File: src/rtl/ysyx_23060229_mem_arbiter.sv
// Round-robin arbiter sharing one memory port between IFU and LSU.
// One transaction at a time: request, memory handshake, response or timeout.
module ysyx_23060229_mem_arbiter #(
    parameter int ADDR_W  = 32,
    parameter int DATA_W  = 32,
    parameter int TIMEOUT = 255
) (
    input  logic                clk,
    input  logic                rst,
    input  logic                ifu_valid,
    output logic                ifu_ready,
    input  logic [ADDR_W-1:0]   ifu_addr,
    output logic                ifu_rvalid,
    output logic [DATA_W-1:0]   ifu_rdata,
    output logic                ifu_err,
    input  logic                lsu_valid,
    output logic                lsu_ready,
    input  logic [ADDR_W-1:0]   lsu_addr,
    input  logic                lsu_wen,
    input  logic [DATA_W-1:0]   lsu_wdata,
    input  logic [DATA_W/8-1:0] lsu_wmask,
    output logic                lsu_rvalid,
    output logic [DATA_W-1:0]   lsu_rdata,
    output logic                lsu_err,
    output logic                mem_req_valid,
    input  logic                mem_req_ready,
    output logic [ADDR_W-1:0]   mem_addr,
    output logic                mem_wen,
    output logic [DATA_W-1:0]   mem_wdata,
    output logic [DATA_W/8-1:0] mem_wmask,
    input  logic                mem_rsp_valid,
    input  logic [DATA_W-1:0]   mem_rdata
);
    localparam int MW   = DATA_W / 8;
    localparam int WD_W = (TIMEOUT < 2) ? 1 : $clog2(TIMEOUT);
    localparam logic [WD_W-1:0] WD_LAST = WD_W'(TIMEOUT - 1);

    typedef enum logic [1:0] {IDLE, REQ, WAIT} state_t;

    state_t            state_q, state_d;
    logic              grant_q;
    logic              last_q;
    logic [WD_W-1:0]   wd_q;
    logic [ADDR_W-1:0] addr_q;
    logic              wen_q;
    logic [DATA_W-1:0] wdata_q;
    logic [MW-1:0]     wmask_q;

    logic              pick_lsu;
    logic              accept;
    logic              rsp;
    logic              tmo;
    logic              done;
    logic [DATA_W-1:0] rsp_data;

    // grant_q/last_q: 1 = LSU, 0 = IFU; a tie goes to whoever was not last
    assign pick_lsu = lsu_valid & (~ifu_valid | ~last_q);
    assign accept   = (state_q == IDLE) & (ifu_valid | lsu_valid) & ~rst;

    assign rsp  = (state_q == WAIT) & ~rst & mem_rsp_valid;
    assign tmo  = (state_q == WAIT) & ~rst & ~mem_rsp_valid & (wd_q == WD_LAST);
    assign done = rsp | tmo;
    assign rsp_data = (rsp & ~(grant_q & wen_q)) ? mem_rdata : '0;

    assign ifu_ready  = accept & ~pick_lsu;
    assign lsu_ready  = accept & pick_lsu;
    assign ifu_rvalid = done & ~grant_q;
    assign ifu_err    = tmo & ~grant_q;
    assign ifu_rdata  = grant_q ? '0 : rsp_data;
    assign lsu_rvalid = done & grant_q;
    assign lsu_err    = tmo & grant_q;
    assign lsu_rdata  = grant_q ? rsp_data : '0;

    assign mem_req_valid = (state_q == REQ) & ~rst;
    assign mem_addr      = addr_q;
    assign mem_wen       = wen_q;
    assign mem_wdata     = wdata_q;
    assign mem_wmask     = wmask_q;

    always_comb begin
        state_d = state_q;
        unique case (state_q)
            IDLE:    if (accept) state_d = REQ;
            REQ:     if (mem_req_ready) state_d = WAIT;
            WAIT:    if (done) state_d = IDLE;
            default: state_d = IDLE;
        endcase
    end

    always_ff @(posedge clk) begin
        if (rst) begin
            state_q <= IDLE;
            grant_q <= 1'b0;
            last_q  <= 1'b0;
            wd_q    <= '0;
            addr_q  <= '0;
            wen_q   <= 1'b0;
            wdata_q <= '0;
            wmask_q <= '0;
        end else begin
            state_q <= state_d;
            if (accept) begin
                grant_q <= pick_lsu;
                last_q  <= pick_lsu;
                addr_q  <= pick_lsu ? lsu_addr : ifu_addr;
                wen_q   <= pick_lsu & lsu_wen;
                wdata_q <= pick_lsu ? lsu_wdata : '0;
                wmask_q <= pick_lsu ? lsu_wmask : '0;
            end
            if (state_q == REQ && mem_req_ready)
                wd_q <= '0;
            else if (state_q == WAIT)
                wd_q <= wd_q + 1'b1;
        end
    end
endmodule

File: config.mk
export PLATFORM = ihp-sg13g2
export DESIGN_NAME = ysyx_23060229_mem_arbiter
export DESIGN_NICKNAME = d
export VERILOG_FILES = /design/src/rtl/ysyx_23060229_mem_arbiter.sv
export SDC_FILE = /design/constraint.sdc
export NUM_CORES = 1
export LEC_CHECK = 0
export BUFFER_PORTS_ARGS = -buffer_cell sg13g2_buf_4
export CAP_MARGIN = 5
export CORE_MARGIN = 20
export CORE_UTILIZATION = 41
export DETAILED_ROUTE_END_ITERATION = 6
export PLACE_DENSITY_LB_ADDON = 0.25
export SLEW_MARGIN = 20
export SYNTH_ARGS = -nofsm -noshare
export SYNTH_HDL_FRONTEND = slang
export SYNTH_SLANG_ARGS = --single-unit
File: constraint.sdc
create_clock -name clk -period 0.97 [get_ports clk]
set_input_delay 0.0485 -clock clk [delete_from_list [all_inputs] [get_ports clk]]
set_output_delay 0.0485 -clock clk [all_outputs]
set_load 0.005 [all_outputs]
-- Yosys cells after proc, flatten, opt, wreduce, memory -nomap -nowiden
Cells that the tools add are included.
- reductions and logical operators: 4
- bitwise gates (word level): 26
- multiplexer cells: 10
- eq/ne operators: 6
- add/subtract/negate cells: 1
- operator list (cell ; count):
    $mux W32 ; 5
    $and A1 B1 Y1 ; 17
    $add A8 B1 Y8 const B ; 1
    $eq A8 B8 Y1 const B ; 1
    $mux W2 ; 3
    $ne A2 B2 Y1 const B ; 3
    $not A1 Y1 ; 6
    $pmux W2 S3 ; 1
    $mux W4 ; 1
    $or A1 B1 Y1 ; 3
    $reduce_and A3 Y1 ; 1
    $eq A2 B1 Y1 const B ; 1
    $eq A2 B2 Y1 const B ; 1
    $logic_not A2 Y1 ; 1
    $reduce_or A2 Y1 ; 1
    $logic_and A1 B1 Y1 ; 1
- bits of input ports: 139
- word-level logic and storage cells: 54
- output and inout bits: 140
- register bits after elaboration: 80

-- Longest topological paths before layout
Gate-level depths: netlist of run 1.
- depth after elaboration: 7
- depth in mapped cells: 7
- depth with buffers taken out: 5

-- Least setup slack after synthesis of run 1
OpenSTA, ideal clock, no wires.
- kind: flip-flop to flip-flop
- start: reg last_q
- end: reg wdata_q[0], in the netlist mem_wdata[0]
- period minus slack after synthesis: 0.993 ns
- cell stages (with the launch flop): 8
- arrival time: 0.872 ns
- path slack: -0.023 ns
- library setup time: 0.121 ns
- cell sequence: dfrbpq_1 -> nand2_1 -> and2_1 -> buf_2 -> nand2_1 -> buf_2 -> buf_4 -> o21ai_1
- cells in the longest elaborated chain, start to end: 4
- ends and longest elaborated chain (item ; line ; text):
    start: declaration ; 42 ; logic last_q;
    start signal: assignment ; 104 ; last_q <= pick_lsu;
    $not A1 Y1 ; - ;
    $or A1 B1 Y1 ; 57 ; assign pick_lsu = lsu_valid & (~ifu_valid | ~last_q);
    $and A1 B1 Y1 ; 57 ;
    $mux W32 ; 107 ; wdata_q <= pick_lsu ? lsu_wdata : '0;
    end signal: assignment ; 107 ;
    end: declaration ; 46 ; logic [DATA_W-1:0] wdata_q;
Every way passes these cells.
A chain may end at the register's enable or synchronous reset.

-- Final worst setup path of run 1
- start: reg state_q[1]
- end: out ifu_rdata[25]
- cells in the longest elaborated chain, start to end: 6
- ends and longest elaborated chain (item ; line ; text):
    start: declaration ; 40 ; state_t state_q, state_d;
    start signal: assignment ; 101 ; state_q <= state_d;
    $eq A2 B2 Y1 ; 60 ; assign rsp = (state_q == WAIT) & ~rst & mem_rsp_valid;
    $and A1 B1 Y1 (2 in a row) ; 60 ;
    $and A1 B1 Y1 ; 63 ; assign rsp_data = (rsp & ~(grant_q & wen_q)) ? mem_rdata : '0;
    $mux W32 ; 63 ;
    $mux W32 ; 69 ; assign ifu_rdata = grant_q ? '0 : rsp_data;
    end: declaration ; 14 ; output logic [DATA_W-1:0] ifu_rdata,
Every way passes these cells.

==> results of run 1 <==
-- per-layer routing --
layer   global-route usage  up-vias  routed length [um]
Metal4              0.0177        9                3550
Metal1                   -     2605                   -
Metal5                   0        -                  40
Metal3               0.165      452               12300
Metal2               0.382     2899               19700
-- state kept, by name (all words and copies together), names as in the netlist --
signal and cells:
mem_wmask 4, state_q 2, mem_wen 1, mem_wdata 32
last_q 1, mem_addr 32, wd_q 8
-- cells in the final DEF (no fill, tap or decap), types with 2 or more instances in the layout --
cell type / count
nor3_2: 8
buf_2: 11
a21o_1: 2
nand3_1: 3
buf_8: 93
a21oi_2: 18
dfrbpq_1: 72
nor2_1: 9
inv_1: 73
tiehi: 80
xor2_1: 3
a21oi_1: 18
nand2_1: 66
a221oi_1: 29
and2_2: 9
buf_16: 2
o21ai_1: 41
nor2b_2: 2
buf_1: 26
and2_1: 56
dlygate4sd3_1: 104
dfrbpq_2: 8
nand3b_1: 2
nor2_2: 5
xnor2_1: 5
nand2_2: 10
buf_4: 251
-- power groups by stage --
stage	logic, mW	registers [mW]	clock network [mW]
3_5_place_dp	1.27	4.93	0
5_1_grt	1.98	4.93	2.26
4_1_cts	1.65	4.89	2.14
6_report	1.88	4.91	2.16
2_1_floorplan	0.388	4.91	0
3_3_place_gp	1.23	4.92	0
-- metrics by stage --
step	hold WS (ps)	total power, mW	worst slack, ps	cells	util
floorplan	130	5.30	17.0	560	-
global placement	222	6.16	-16.4	867	0.721
detailed placement	223	6.20	-54.8	867	0.721
CTS	2.58	8.68	-314	1011	0.885
global route	31.1	9.17	-481	1014	0.915
finish	25.1	8.96	-410	1014	0.915
-- worst reg2reg max path, stage by stage (launching register included) --
cell and delay (ps):
dfrbpq_2 190, buf_1 90, nor3_2 140, buf_2 130
nand2_2 90, buf_8 100, buf_4 80, buf_8 80
o21ai_1 150
-- area by class of cell --
class / instances / share of cell area
Tie cell: 80 / 0.0367
Timing Repair Buffer: 470 / 0.476
Inverter: 74 / 0.0256
Clock buffer: 17 / 0.0248
Multi-Input combinational cell: 293 / 0.188
Sequential cell: 80 / 0.249
-- cells by family after synthesis --
| group | count (synthesis) | share of synthesized area |
|---|---|---|
| AND/OR/NAND/NOR | 176 | 0.197 |
| flip-flops | 80 | 0.526 |
| XOR/XNOR | 8 | 0.0156 |
| other | 1 | 0.000975 |
| AO/OA/AOI/OAI | 109 | 0.155 |
| buffers and inverters | 107 | 0.104 |
-- what timing repair did --
| item | in CTS | in global routing |
|---|---|---|
| setup endpoints to repair | 122 | 149 |
| hold endpoints to repair | 71 | 0 |
| pin swaps | 52 | 58 |
| hold buffers | 104 | 0 |
| setup buffers | 23 | 12 |
| gates resized for setup | 79 | 80 |
-- worst paths after layout --
check / start / to / slack, ps
setup / recovery: state_q[1] / ifu_rdata[25] / -410
hold reg to reg: mem_wdata[14] / mem_wdata[14] / 290
setup reg to reg: state_q[1] / mem_wen / -240
hold / removal: lsu_valid / mem_addr[31] / 30
==> impl_results.md, run 1 <==
- Dpl cell area: 12,500 um2
- Clock slew at reported path FFs: 30 ps
- Tap Cells: 0
- Max cap viols: 0
- Largest net degree at the start of global routing: 17
- Switching share of power: 0.200
- Register bit total from synthesis: 80
- Synth Cell Area: 7440 um2
- Most common cell in the synthesized netlist: dfrbpq_1
- Slew @ Worst Pin: 227 ps
- Final net count: 1,155
- Total wire length: 35,600 um
- Worst-path fanout max: 8
- Dominant synthesized flop cell: dfrbpq_1
- Clock root buffer master: buf_4
- Die height: 175 um
- Max Buffers Root-to-Sink: 2
- Initial antenna violation count: 0
- Status: finished with violations
- Power density over cell area: 567 nW/um2
- Setup_tns: -33,990 ps
- Fillers: 374
- Total number of vias: 5,965
- Crit-path leading delay family: simple AND/OR/NAND/NOR gates
- Worst-skew pair later-pin latency: 330 ps
- Initial Util: 0.431
- P&R area growth vs syn: 112%
- First DRT Iteration DRCs: 592
- Final worst path period need: 1380 ps
- Wire length per cell: 35.1 um
- Placeable core region: 17,300 um2
- Combinational power share: 0.210
- Final Cycle Share: 1.42
- Cell area after layout: 15,800 um2
- Yosys top cell area share: 0.526
- Critical path's largest stage delay: 190 ps
- Worst hold path type: input port to flop
- RSZ-0062 raised after global routing: yes
- DIE AREA: 30,500 um2
- Ant diodes: 0
- CP max stage cell: dfrbpq_2
- Leakage: 332 nW
- # rows: 34
- First-pass GRT wire length: 44,900 um
- Reg2reg path depth: 8
- Setup slack after layout: -410 ps
- Largest area contributor in the synthesized netlist: dfrbpq_1
- Vias in the first global route: 5,476
- Final setup vio count: 148
- GR Overflow Total: 0
- Clock network fraction of design power: 0.241
- Worst EP required: 920 ps
- Max-fanout violation count: 1
- DRC errors left: 0
- Storage cell area: 3930 um2
- Final Hold Violating Endpoints: 0
- Int Pwr: 7.17 mW
- Area of the multi-input gates: 2970 um2
- GRT Util Overall: 0.134
- Synth top cells by count: dfrbpq_1 (80), nand2_1 (76), inv_1 (74)
- Cell variety after synth: 26
- # IOs: 279
- Max IR drop VDD: 14.1 mV
- Mean Syn Cell Area: 15.5 um2
- Cell count after synthesis: 481
- CP Capture Type: primary output
- CTS Sinks: 80
- Worst relative slew slack: 0.910
- CP startpoint kind: flop
- Crit-path cells: nor2b_2, nand2b_2, nor3_2, buf_4, buf_8, and2_1, buf_8
- Critical Path AT: 1330 ps
- Hold Crit Depth: 4
- Post-DP HPWL: 20,200 um
- Post-DRT Antenna Nets: 0
- Die Wd: 175 um
- Slew Limit Fails: 0
- Sequential area share after synthesis: 0.526
- Largest cells by area after synthesis: dfrbpq_1 (53%), and2_1 (7.9%), nand2_1 (7.4%)
- NetSw: 1.79 mW
- DR pass1 iterations: 5
- Max Fclk: 725 MHz
- Clk_skew: 6.07 ps
- CTS H-Tree Depth: 4
- CP dominant cell by count: buf_8
- Worst path depth: 7
- CTS Buf Count: 17
- Worst path buffer plus inverter count: 3
- RD Place Congestion: 0.604
- Crit Path Category: flop to primary output
- DR vias/cell: 5.88
- Fraction of layout cells with a size suffix above 1: 0.415
- Sequential share of power: 0.548
- IO buf count: 278
- TritonCTS clock tree: built
- Syn. warnings: 1
- Failing checks: fanout limit, setup timing
Note: power is estimated with default switching activity, not from simulation.
==> run 2, diff against run 1 <==
--- a/config.mk
+++ b/config.mk
@@ -5,11 +5,12 @@
 export SDC_FILE = /design/constraint.sdc
 export NUM_CORES = 1
 export LEC_CHECK = 0
-export BUFFER_PORTS_ARGS = -buffer_cell sg13g2_buf_4
 export CAP_MARGIN = 5
 export CORE_MARGIN = 20
-export CORE_UTILIZATION = 41
+export CORE_UTILIZATION = 55
+export CTS_CLUSTER_SIZE = 8
 export DETAILED_ROUTE_END_ITERATION = 6
+export DONT_BUFFER_PORTS = 1
 export PLACE_DENSITY_LB_ADDON = 0.25
 export SLEW_MARGIN = 20
 export SYNTH_ARGS = -nofsm -noshare
==> constraint.sdc (replaced) <==
create_clock -name clk -period 1.2 [get_ports clk]
set_input_delay 0.06 -clock clk [delete_from_list [all_inputs] [get_ports clk]]
set_output_delay 0.06 -clock clk [all_outputs]
set_load 0.005 [all_outputs]
==> impl_results.md, run 2 (synthesis gave the netlist of run 1 again) <==
- Status: finished with violations (unchanged)
- Failing checks: hold timing, fanout limit, setup timing (was fanout limit, setup timing)
- Power density over cell area: 641 nW/um2 (was 567 nW/um2)
- Largest net degree at the start of global routing: 36 (was 17)
- Pre-CTS setup slack: 36.6 ps (was -54.8 ps)
- Wl on Metal2: 11,800 um (was 19,700 um)
- Clock root buffer master: buf_4 (unchanged)
- Worst EP required: 1140 ps (was 920 ps)
- Critical Path AT: 1240 ps (was 1330 ps)
- Max IR drop VDD: 8.05 mV (was 14.1 mV)
- Slew @ Worst Pin: 239 ps (was 227 ps)
- Crit Path Category: flop to primary output (unchanged)
- RD Place Congestion: 0.582 (was 0.604)
- Commonest non-fill, non-tap cell in the layout: tiehi (was buf_4)
- Leakage: 292 nW (was 332 nW)
- GR Overflow Total: 0 (unchanged)
- Int Pwr: 5.13 mW (was 7.17 mW)
- Wire length per cell: 31.9 um (was 35.1 um)
- Clock network fraction of design power: 0.269 (was 0.241)
- Worst-path fanout max: 5 (was 8)
- DRC errors left: 0 (unchanged)
- P&R area growth vs syn: 30.0% (was 112%)
- Switching share of power: 0.173 (was 0.200)
- Cell area after layout: 9680 um2 (was 15,800 um2)
- RSZ-0062 raised after global routing: yes (unchanged)
- CTS H-Tree Depth: 4 (unchanged)
- CTS Sinks: 80 (unchanged)
- DR pass1 iterations: 4 (was 5)
- Post-DP HPWL: 16,200 um (was 20,200 um)
- Ant diodes: 0 (unchanged)
- Post-DRT Antenna Nets: 0 (unchanged)
- CP startpoint kind: flop (unchanged)
- Initial antenna violation count: 0 (unchanged)
- IO buf count: 0 (was 278)
- Crit-path cells: nor2b_2, nand2b_2, nor3_2, buf_2, buf_1, and2_1 (was nor2b_2, nand2b_2, nor3_2, buf_4, buf_8, and2_1, buf_8)
- CP Capture Type: primary output (unchanged)
- Tap Cells: 0 (unchanged)
- Die height: 156 um (was 175 um)
- Vias in the first global route: 3,801 (was 5,476)
- First-pass GRT wire length: 30,000 um (was 44,900 um)
- Routed wl Metal4: 1050 um (was 3550 um)
- Total wire length: 21,200 um (was 35,600 um)
- DR WL Metal3: 8420 um (was 12,300 um)
- Worst relative slew slack: 0.905 (was 0.910)
- Max Buffers Root-to-Sink: 2 (unchanged)
- Max cap viols: 0 (unchanged)
- First DRT Iteration DRCs: 281 (was 592)
- Final setup vio count: 62 (was 148)
- # rows: 30 (was 34)
- NetSw: 1.07 mW (was 1.79 mW)
- Combinational power share: 0.088 (was 0.210)
- Clk_skew: 10.4 ps (was 6.07 ps)
- Max-fanout violation count: 1 (unchanged)
- Worst hold path type: input port to flop (unchanged)
- Final hold slack: -220 ps (was 25.1 ps)
- Placeable core region: 13,200 um2 (was 17,300 um2)
- Fraction of layout cells with a size suffix above 1: 0.123 (was 0.415)
- Worst min-delay path endpoint: mem_addr[29] (was mem_addr[31])
- Fin util: 0.735 (was 0.915)
- Critical path's largest stage delay: 190 ps (about the same)
- R2r setup slk: 80 ps (was -240 ps)
- Reg2reg path depth: 6 (was 8)
- Initial Util: 0.565 (was 0.431)
- Final net count: 807 (was 1,155)
- TritonCTS clock tree: built (unchanged)
- Max Fclk: 769 MHz
- GRT Util Overall: 0.114 (was 0.134)
- Final Hold Violating Endpoints: 40 (was 0)
- Critical R2R Launch: last_q (was state_q[1])
- # IOs: 279 (unchanged)
- DR vias/cell: 5.84 (was 5.88)
- DIE AREA: 24,400 um2 (was 30,500 um2)
- Setup slack after layout: -99.8 ps (was -410 ps)
- CTS Buf Count: 17 (unchanged)
- Hold path start: rst (was lsu_valid)
- Final Cycle Share: 1.08
- Die Wd: 156 um (was 175 um)
- Worst-skew pair later-pin latency: 340 ps (was 330 ps)
- Slew Limit Fails: 0 (unchanged)
- Total number of vias: 3,889 (was 5,965)
- CP max stage cell: dfrbpq_2 (unchanged)
- Dpl cell area: 8020 um2 (was 12,500 um2)
- Crit-path leading delay family: simple AND/OR/NAND/NOR gates (unchanged)
- Clock slew at reported path FFs: 30 ps (about the same)
- Hold Crit Depth: 1 (was 4)
- Reg-to-reg endpoint: last_q (was mem_wen)
- Sequential share of power: 0.643 (was 0.548)
- Final worst path period need: 1300 ps
- Commonest non-fill, non-tap cells in the layout: tiehi (80), inv_1 (74), dfrbpq_1 (74) (was buf_4 (251), dlygate4sd3_1 (104), buf_8 (93))
- Worst path buffer plus inverter count: 2 (was 3)
-- run 2: changes by cell type in the layout (fill, tap and decap cells not counted), sizes merged --
cell,change
dlygate4sd3,-58
buf,-290
-- run 2: metrics by stage --
stage | hold WS, ps | std cells | power, mW | setup TNS [ps]
2_1_floorplan | 141 | 560 | 4.28 | 0
3_3_place_gp | 131 | 575 | 4.41 | 0
3_5_place_dp | 131 | 575 | 4.43 | 0
4_1_cts | -220 | 658 | 6.21 | -2570
5_1_grt | -231 | 666 | 6.41 | -9170
6_report | -220 | 666 | 6.21 | -3620
-- run 2: final cells by class --
class                           instances  area (um2)
Timing Repair Buffer                  122        1550
Clock buffer                           17         392
Multi-Input combinational cell        293        2820
Tie cell                               80         581
Sequential cell                        80        3930
Fill cell                             562        3490
Inverter                               74         403
-- run 2: what timing repair did --
item | 4_1_cts | 5_1_grt
gates resized for setup | 41 | 21
hold buffers | 45 | 1
pin swaps | 63 | 18
setup buffers | 22 | 11
endpoints found under the setup margin | 64 | 81
endpoints found under the hold margin | 76 | 38
-- run 2: worst max-delay path by stage --
stage / start / endpoint / slack, ps / cells past startpoint
detailed placement: state_q[0] / mem_addr[27] / 40 / 5
CTS: state_q[1] / lsu_rdata[23] / -80 / 6
floorplan: last_q / mem_wdata[0] / 210 / 7
finish: state_q[1] / ifu_rdata[5] / -100 / 6
global placement: state_q[0] / mem_addr[27] / 60 / 5
global route: state_q[1] / ifu_rdata[5] / -190 / 6
-- run 2: per-layer routing --
| metal | track usage | up-vias | share of wire |
|---|---|---|---|
| Metal5 | 0 | - | 0 |
| Metal3 | 0.159 | 172 | 0.40 |
| Metal2 | 0.310 | 1812 | 0.55 |
| Metal1 | - | 1905 | - |
| Metal4 | 0.00646 | 0 | 0.050 |
-- run 2: power groups by stage --
| stage | clock network (mW) | logic [mW] | registers, mW |
|---|---|---|---|
| global placement | 0 | 0.383 | 4.03 |
| global route | 1.79 | 0.608 | 4.01 |
| CTS | 1.70 | 0.515 | 4.00 |
| floorplan | 0 | 0.314 | 3.97 |
| finish | 1.67 | 0.548 | 3.99 |
| detailed placement | 0 | 0.399 | 4.03 |
==> run 3, diff against run 2 <==
--- a/config.mk
+++ b/config.mk
@@ -6,8 +6,10 @@
 export NUM_CORES = 1
 export LEC_CHECK = 0
 export CAP_MARGIN = 5
+export CELL_PAD_IN_SITES_DETAIL_PLACEMENT = 1
+export CELL_PAD_IN_SITES_GLOBAL_PLACEMENT = 2
 export CORE_MARGIN = 20
-export CORE_UTILIZATION = 55
+export CORE_UTILIZATION = 32
 export CTS_CLUSTER_SIZE = 8
 export DETAILED_ROUTE_END_ITERATION = 6
 export DONT_BUFFER_PORTS = 1
==> impl_results.md, run 3 (synthesis gave the netlist of run 1 again) <==
- CTS H-Tree Depth: 4 (unchanged)
- DIE AREA: 37,100 um2 (was 24,400 um2)
- Critical R2R Launch: wd_q[6] (was last_q)
- DR WL Metal3: 9630 um (was 8420 um)
- Slew @ Worst Pin: 305 ps (was 239 ps)
- TritonCTS clock tree: built (unchanged)
- Slew Limit Fails: 0 (unchanged)
- Final Hold Violating Endpoints: 0 (was 40)
- DR vias/cell: 5.64 (was 5.84)
- Pre-CTS setup slack: 51.6 ps (was 36.6 ps)
- Clk_skew: 2.53 ps (was 10.4 ps)
- Worst-skew pair later-pin latency: 300 ps (was 340 ps)
- Final net count: 877 (was 807)
- Fillers: 1,482 (was 562)
- Vias in the first global route: 4,278 (was 3,801)
- Leakage: 723 nW (was 292 nW)
- CTS Buf Count: 17 (unchanged)
- Max IR drop VDD: 11.3 mV (was 8.05 mV)
- Clock slew at reported path FFs: 30 ps (about the same)
- Final setup vio count: 66 (was 62)
- First DRT Iteration DRCs: 281 (unchanged)
- # IOs: 279 (unchanged)
- Commonest non-fill, non-tap cells in the layout: dlygate4sd3_1 (105), tiehi (80), inv_1 (74), dfrbpq_1 (74), nand2_1 (73) (was tiehi (80), inv_1 (74), dfrbpq_1 (74))
- Final worst path period need: 1280 ps (was 1300 ps)
- P&R area growth vs syn: 52.5% (was 30.0%)
- Tap Cells: 0 (unchanged)
- Max cap viols: 0 (unchanged)
- CTS Sinks: 80 (unchanged)
- Initial antenna violation count: 0 (unchanged)
- Setup_tns: -2820 ps (was -3620 ps)
- Wl on Metal2: 14,700 um (was 11,800 um)
- Post-DP HPWL: 18,600 um (was 16,200 um)
- CP Capture Type: primary output (unchanged)
- DRC errors left: 0 (unchanged)
- Worst EP required: 1140 ps (about the same)
- Worst setup path startpoint: state_q[1] (unchanged)
- Final hold slack: 18.0 ps (was -220 ps)
- Cell area after layout: 11,400 um2 (was 9680 um2)
- Die Wd: 193 um (was 156 um)
- Max-fanout violation count: 1 (unchanged)
- Routed wl Metal4: 914 um (was 1050 um)
- GR Overflow Total: 0 (unchanged)
- Clock root buffer master: buf_8 (was buf_4)
- Die height: 193 um (was 156 um)
- Power density over cell area: 669 nW/um2 (was 641 nW/um2)
- Max Buffers Root-to-Sink: 2 (unchanged)
- Max Fclk: 780 MHz (was 769 MHz)
- Commonest non-fill, non-tap cell in the layout: dlygate4sd3_1 (was tiehi)
- Placeable core region: 22,400 um2 (was 13,200 um2)
- RD Place Congestion: 0.591 (was 0.582)
- # rows: 39 (was 30)
- Status: finished with violations (unchanged)
- GRT Util Overall: 0.0882 (was 0.114)
- Post-DRT Antenna Nets: 0 (unchanged)
- CP startpoint kind: flop (unchanged)
- Setup slack after layout: -81.3 ps (was -99.8 ps)
- RSZ-0062 raised after global routing: yes (unchanged)
- Final Cycle Share: 1.07 (was 1.08)
- Worst-path fanout max: 7 (was 5)
- Worst hold path type: input port to flop (unchanged)
- DR pass1 iterations: 4 (unchanged)
- First-pass GRT wire length: 35,500 um (was 30,000 um)
- Hold path start: rst (unchanged)
- Total number of vias: 4,151 (was 3,889)
- Total wire length: 25,300 um (was 21,200 um)
- Wire length per cell: 34.3 um (was 31.9 um)
- Failing checks: fanout limit, setup timing (was hold timing, fanout limit, setup timing)
- IO buf count: 0 (unchanged)
- Critical Path AT: 1220 ps (was 1240 ps)
- Crit Path Category: flop to primary output (unchanged)
- Ant diodes: 0 (unchanged)
- Worst relative slew slack: 0.878 (was 0.905)
- Initial Util: 0.332 (was 0.565)
- Fraction of layout cells with a size suffix above 1: 0.140 (was 0.123)
- Dpl cell area: 8300 um2 (was 8020 um2)
- Largest net degree at the start of global routing: 31 (was 36)
==> run 3: changes by cell type in the layout (fill, tap and decap cells not counted), moves of 2 or more <==
cell / change
buf_2: -2
buf_16: +19
buf_8: -6
dlygate4sd3_1: +59
and2_2: +13
and2_1: -13
==> run 3: timing repair <==
item                                    in CTS  in global routing
endpoints found under the hold margin       71                  0
endpoints found under the setup margin      67                 90
hold buffers                               105                  0
resized for setup                           36                 30
setup buffers                               19                  8
pin swaps                                   49                 14
==> run 3: area by class of cell <==
| class | instances | area, um2 | area share |
|---|---|---|---|
| Clock buffer | 17 | 749 | 0.0660 |
| Sequential cell | 80 | 3930 | 0.346 |
| Inverter | 74 | 403 | 0.0355 |
| Timing Repair Buffer | 192 | 2850 | 0.251 |
| Tie cell | 80 | 581 | 0.0511 |
| Multi-Input combinational cell | 293 | 2840 | 0.250 |
==> run 3: stage by stage <==
step / std cells / power, mW / utilization
after floorplan: 560 / 4.28 / -
after global placement: 582 / 4.49 / 0.370
after detailed placement: 582 / 4.51 / 0.370
after CTS: 723 / 7.64 / 0.495
after global routing: 736 / 7.85 / 0.506
final: 736 / 7.60 / 0.506
==> run 3: final timing paths <==
path / to / slack [ps] / cells after the start
worst max-delay path: lsu_rdata[8] / -80 / 8
worst min-delay path: mem_wmask[0] / 20 / 4
worst max register to register: wd_q[7] / 10 / 11
worst min register to register: mem_wdata[11] / 300 / 2
==> run 3: critical path, stage by stage, from the launching register on <==
cell and delay [ps]:
dfrbpq_2 180, nor2b_2 110, nand2b_2 50, buf_2 80
nor3_2 130, buf_8 120, buf_16 80, buf_16 70
and2_2 110
==> run 3: metal layers <==
layer   part of all wire  up-vias  GRT usage
Metal2              0.58     1977      0.244
Metal5                 0        -          0
Metal4             0.036        0    0.00462
Metal3              0.38      115      0.119
Metal1                 -     2059          -
==> run 3: where the power goes <==
group | internal [mW] | switching (mW)
Clock | 1.99 | 0.863
Combinational | 0.395 | 0.344
Sequential | 3.88 | 0.119
Total | 6.27 | 1.33
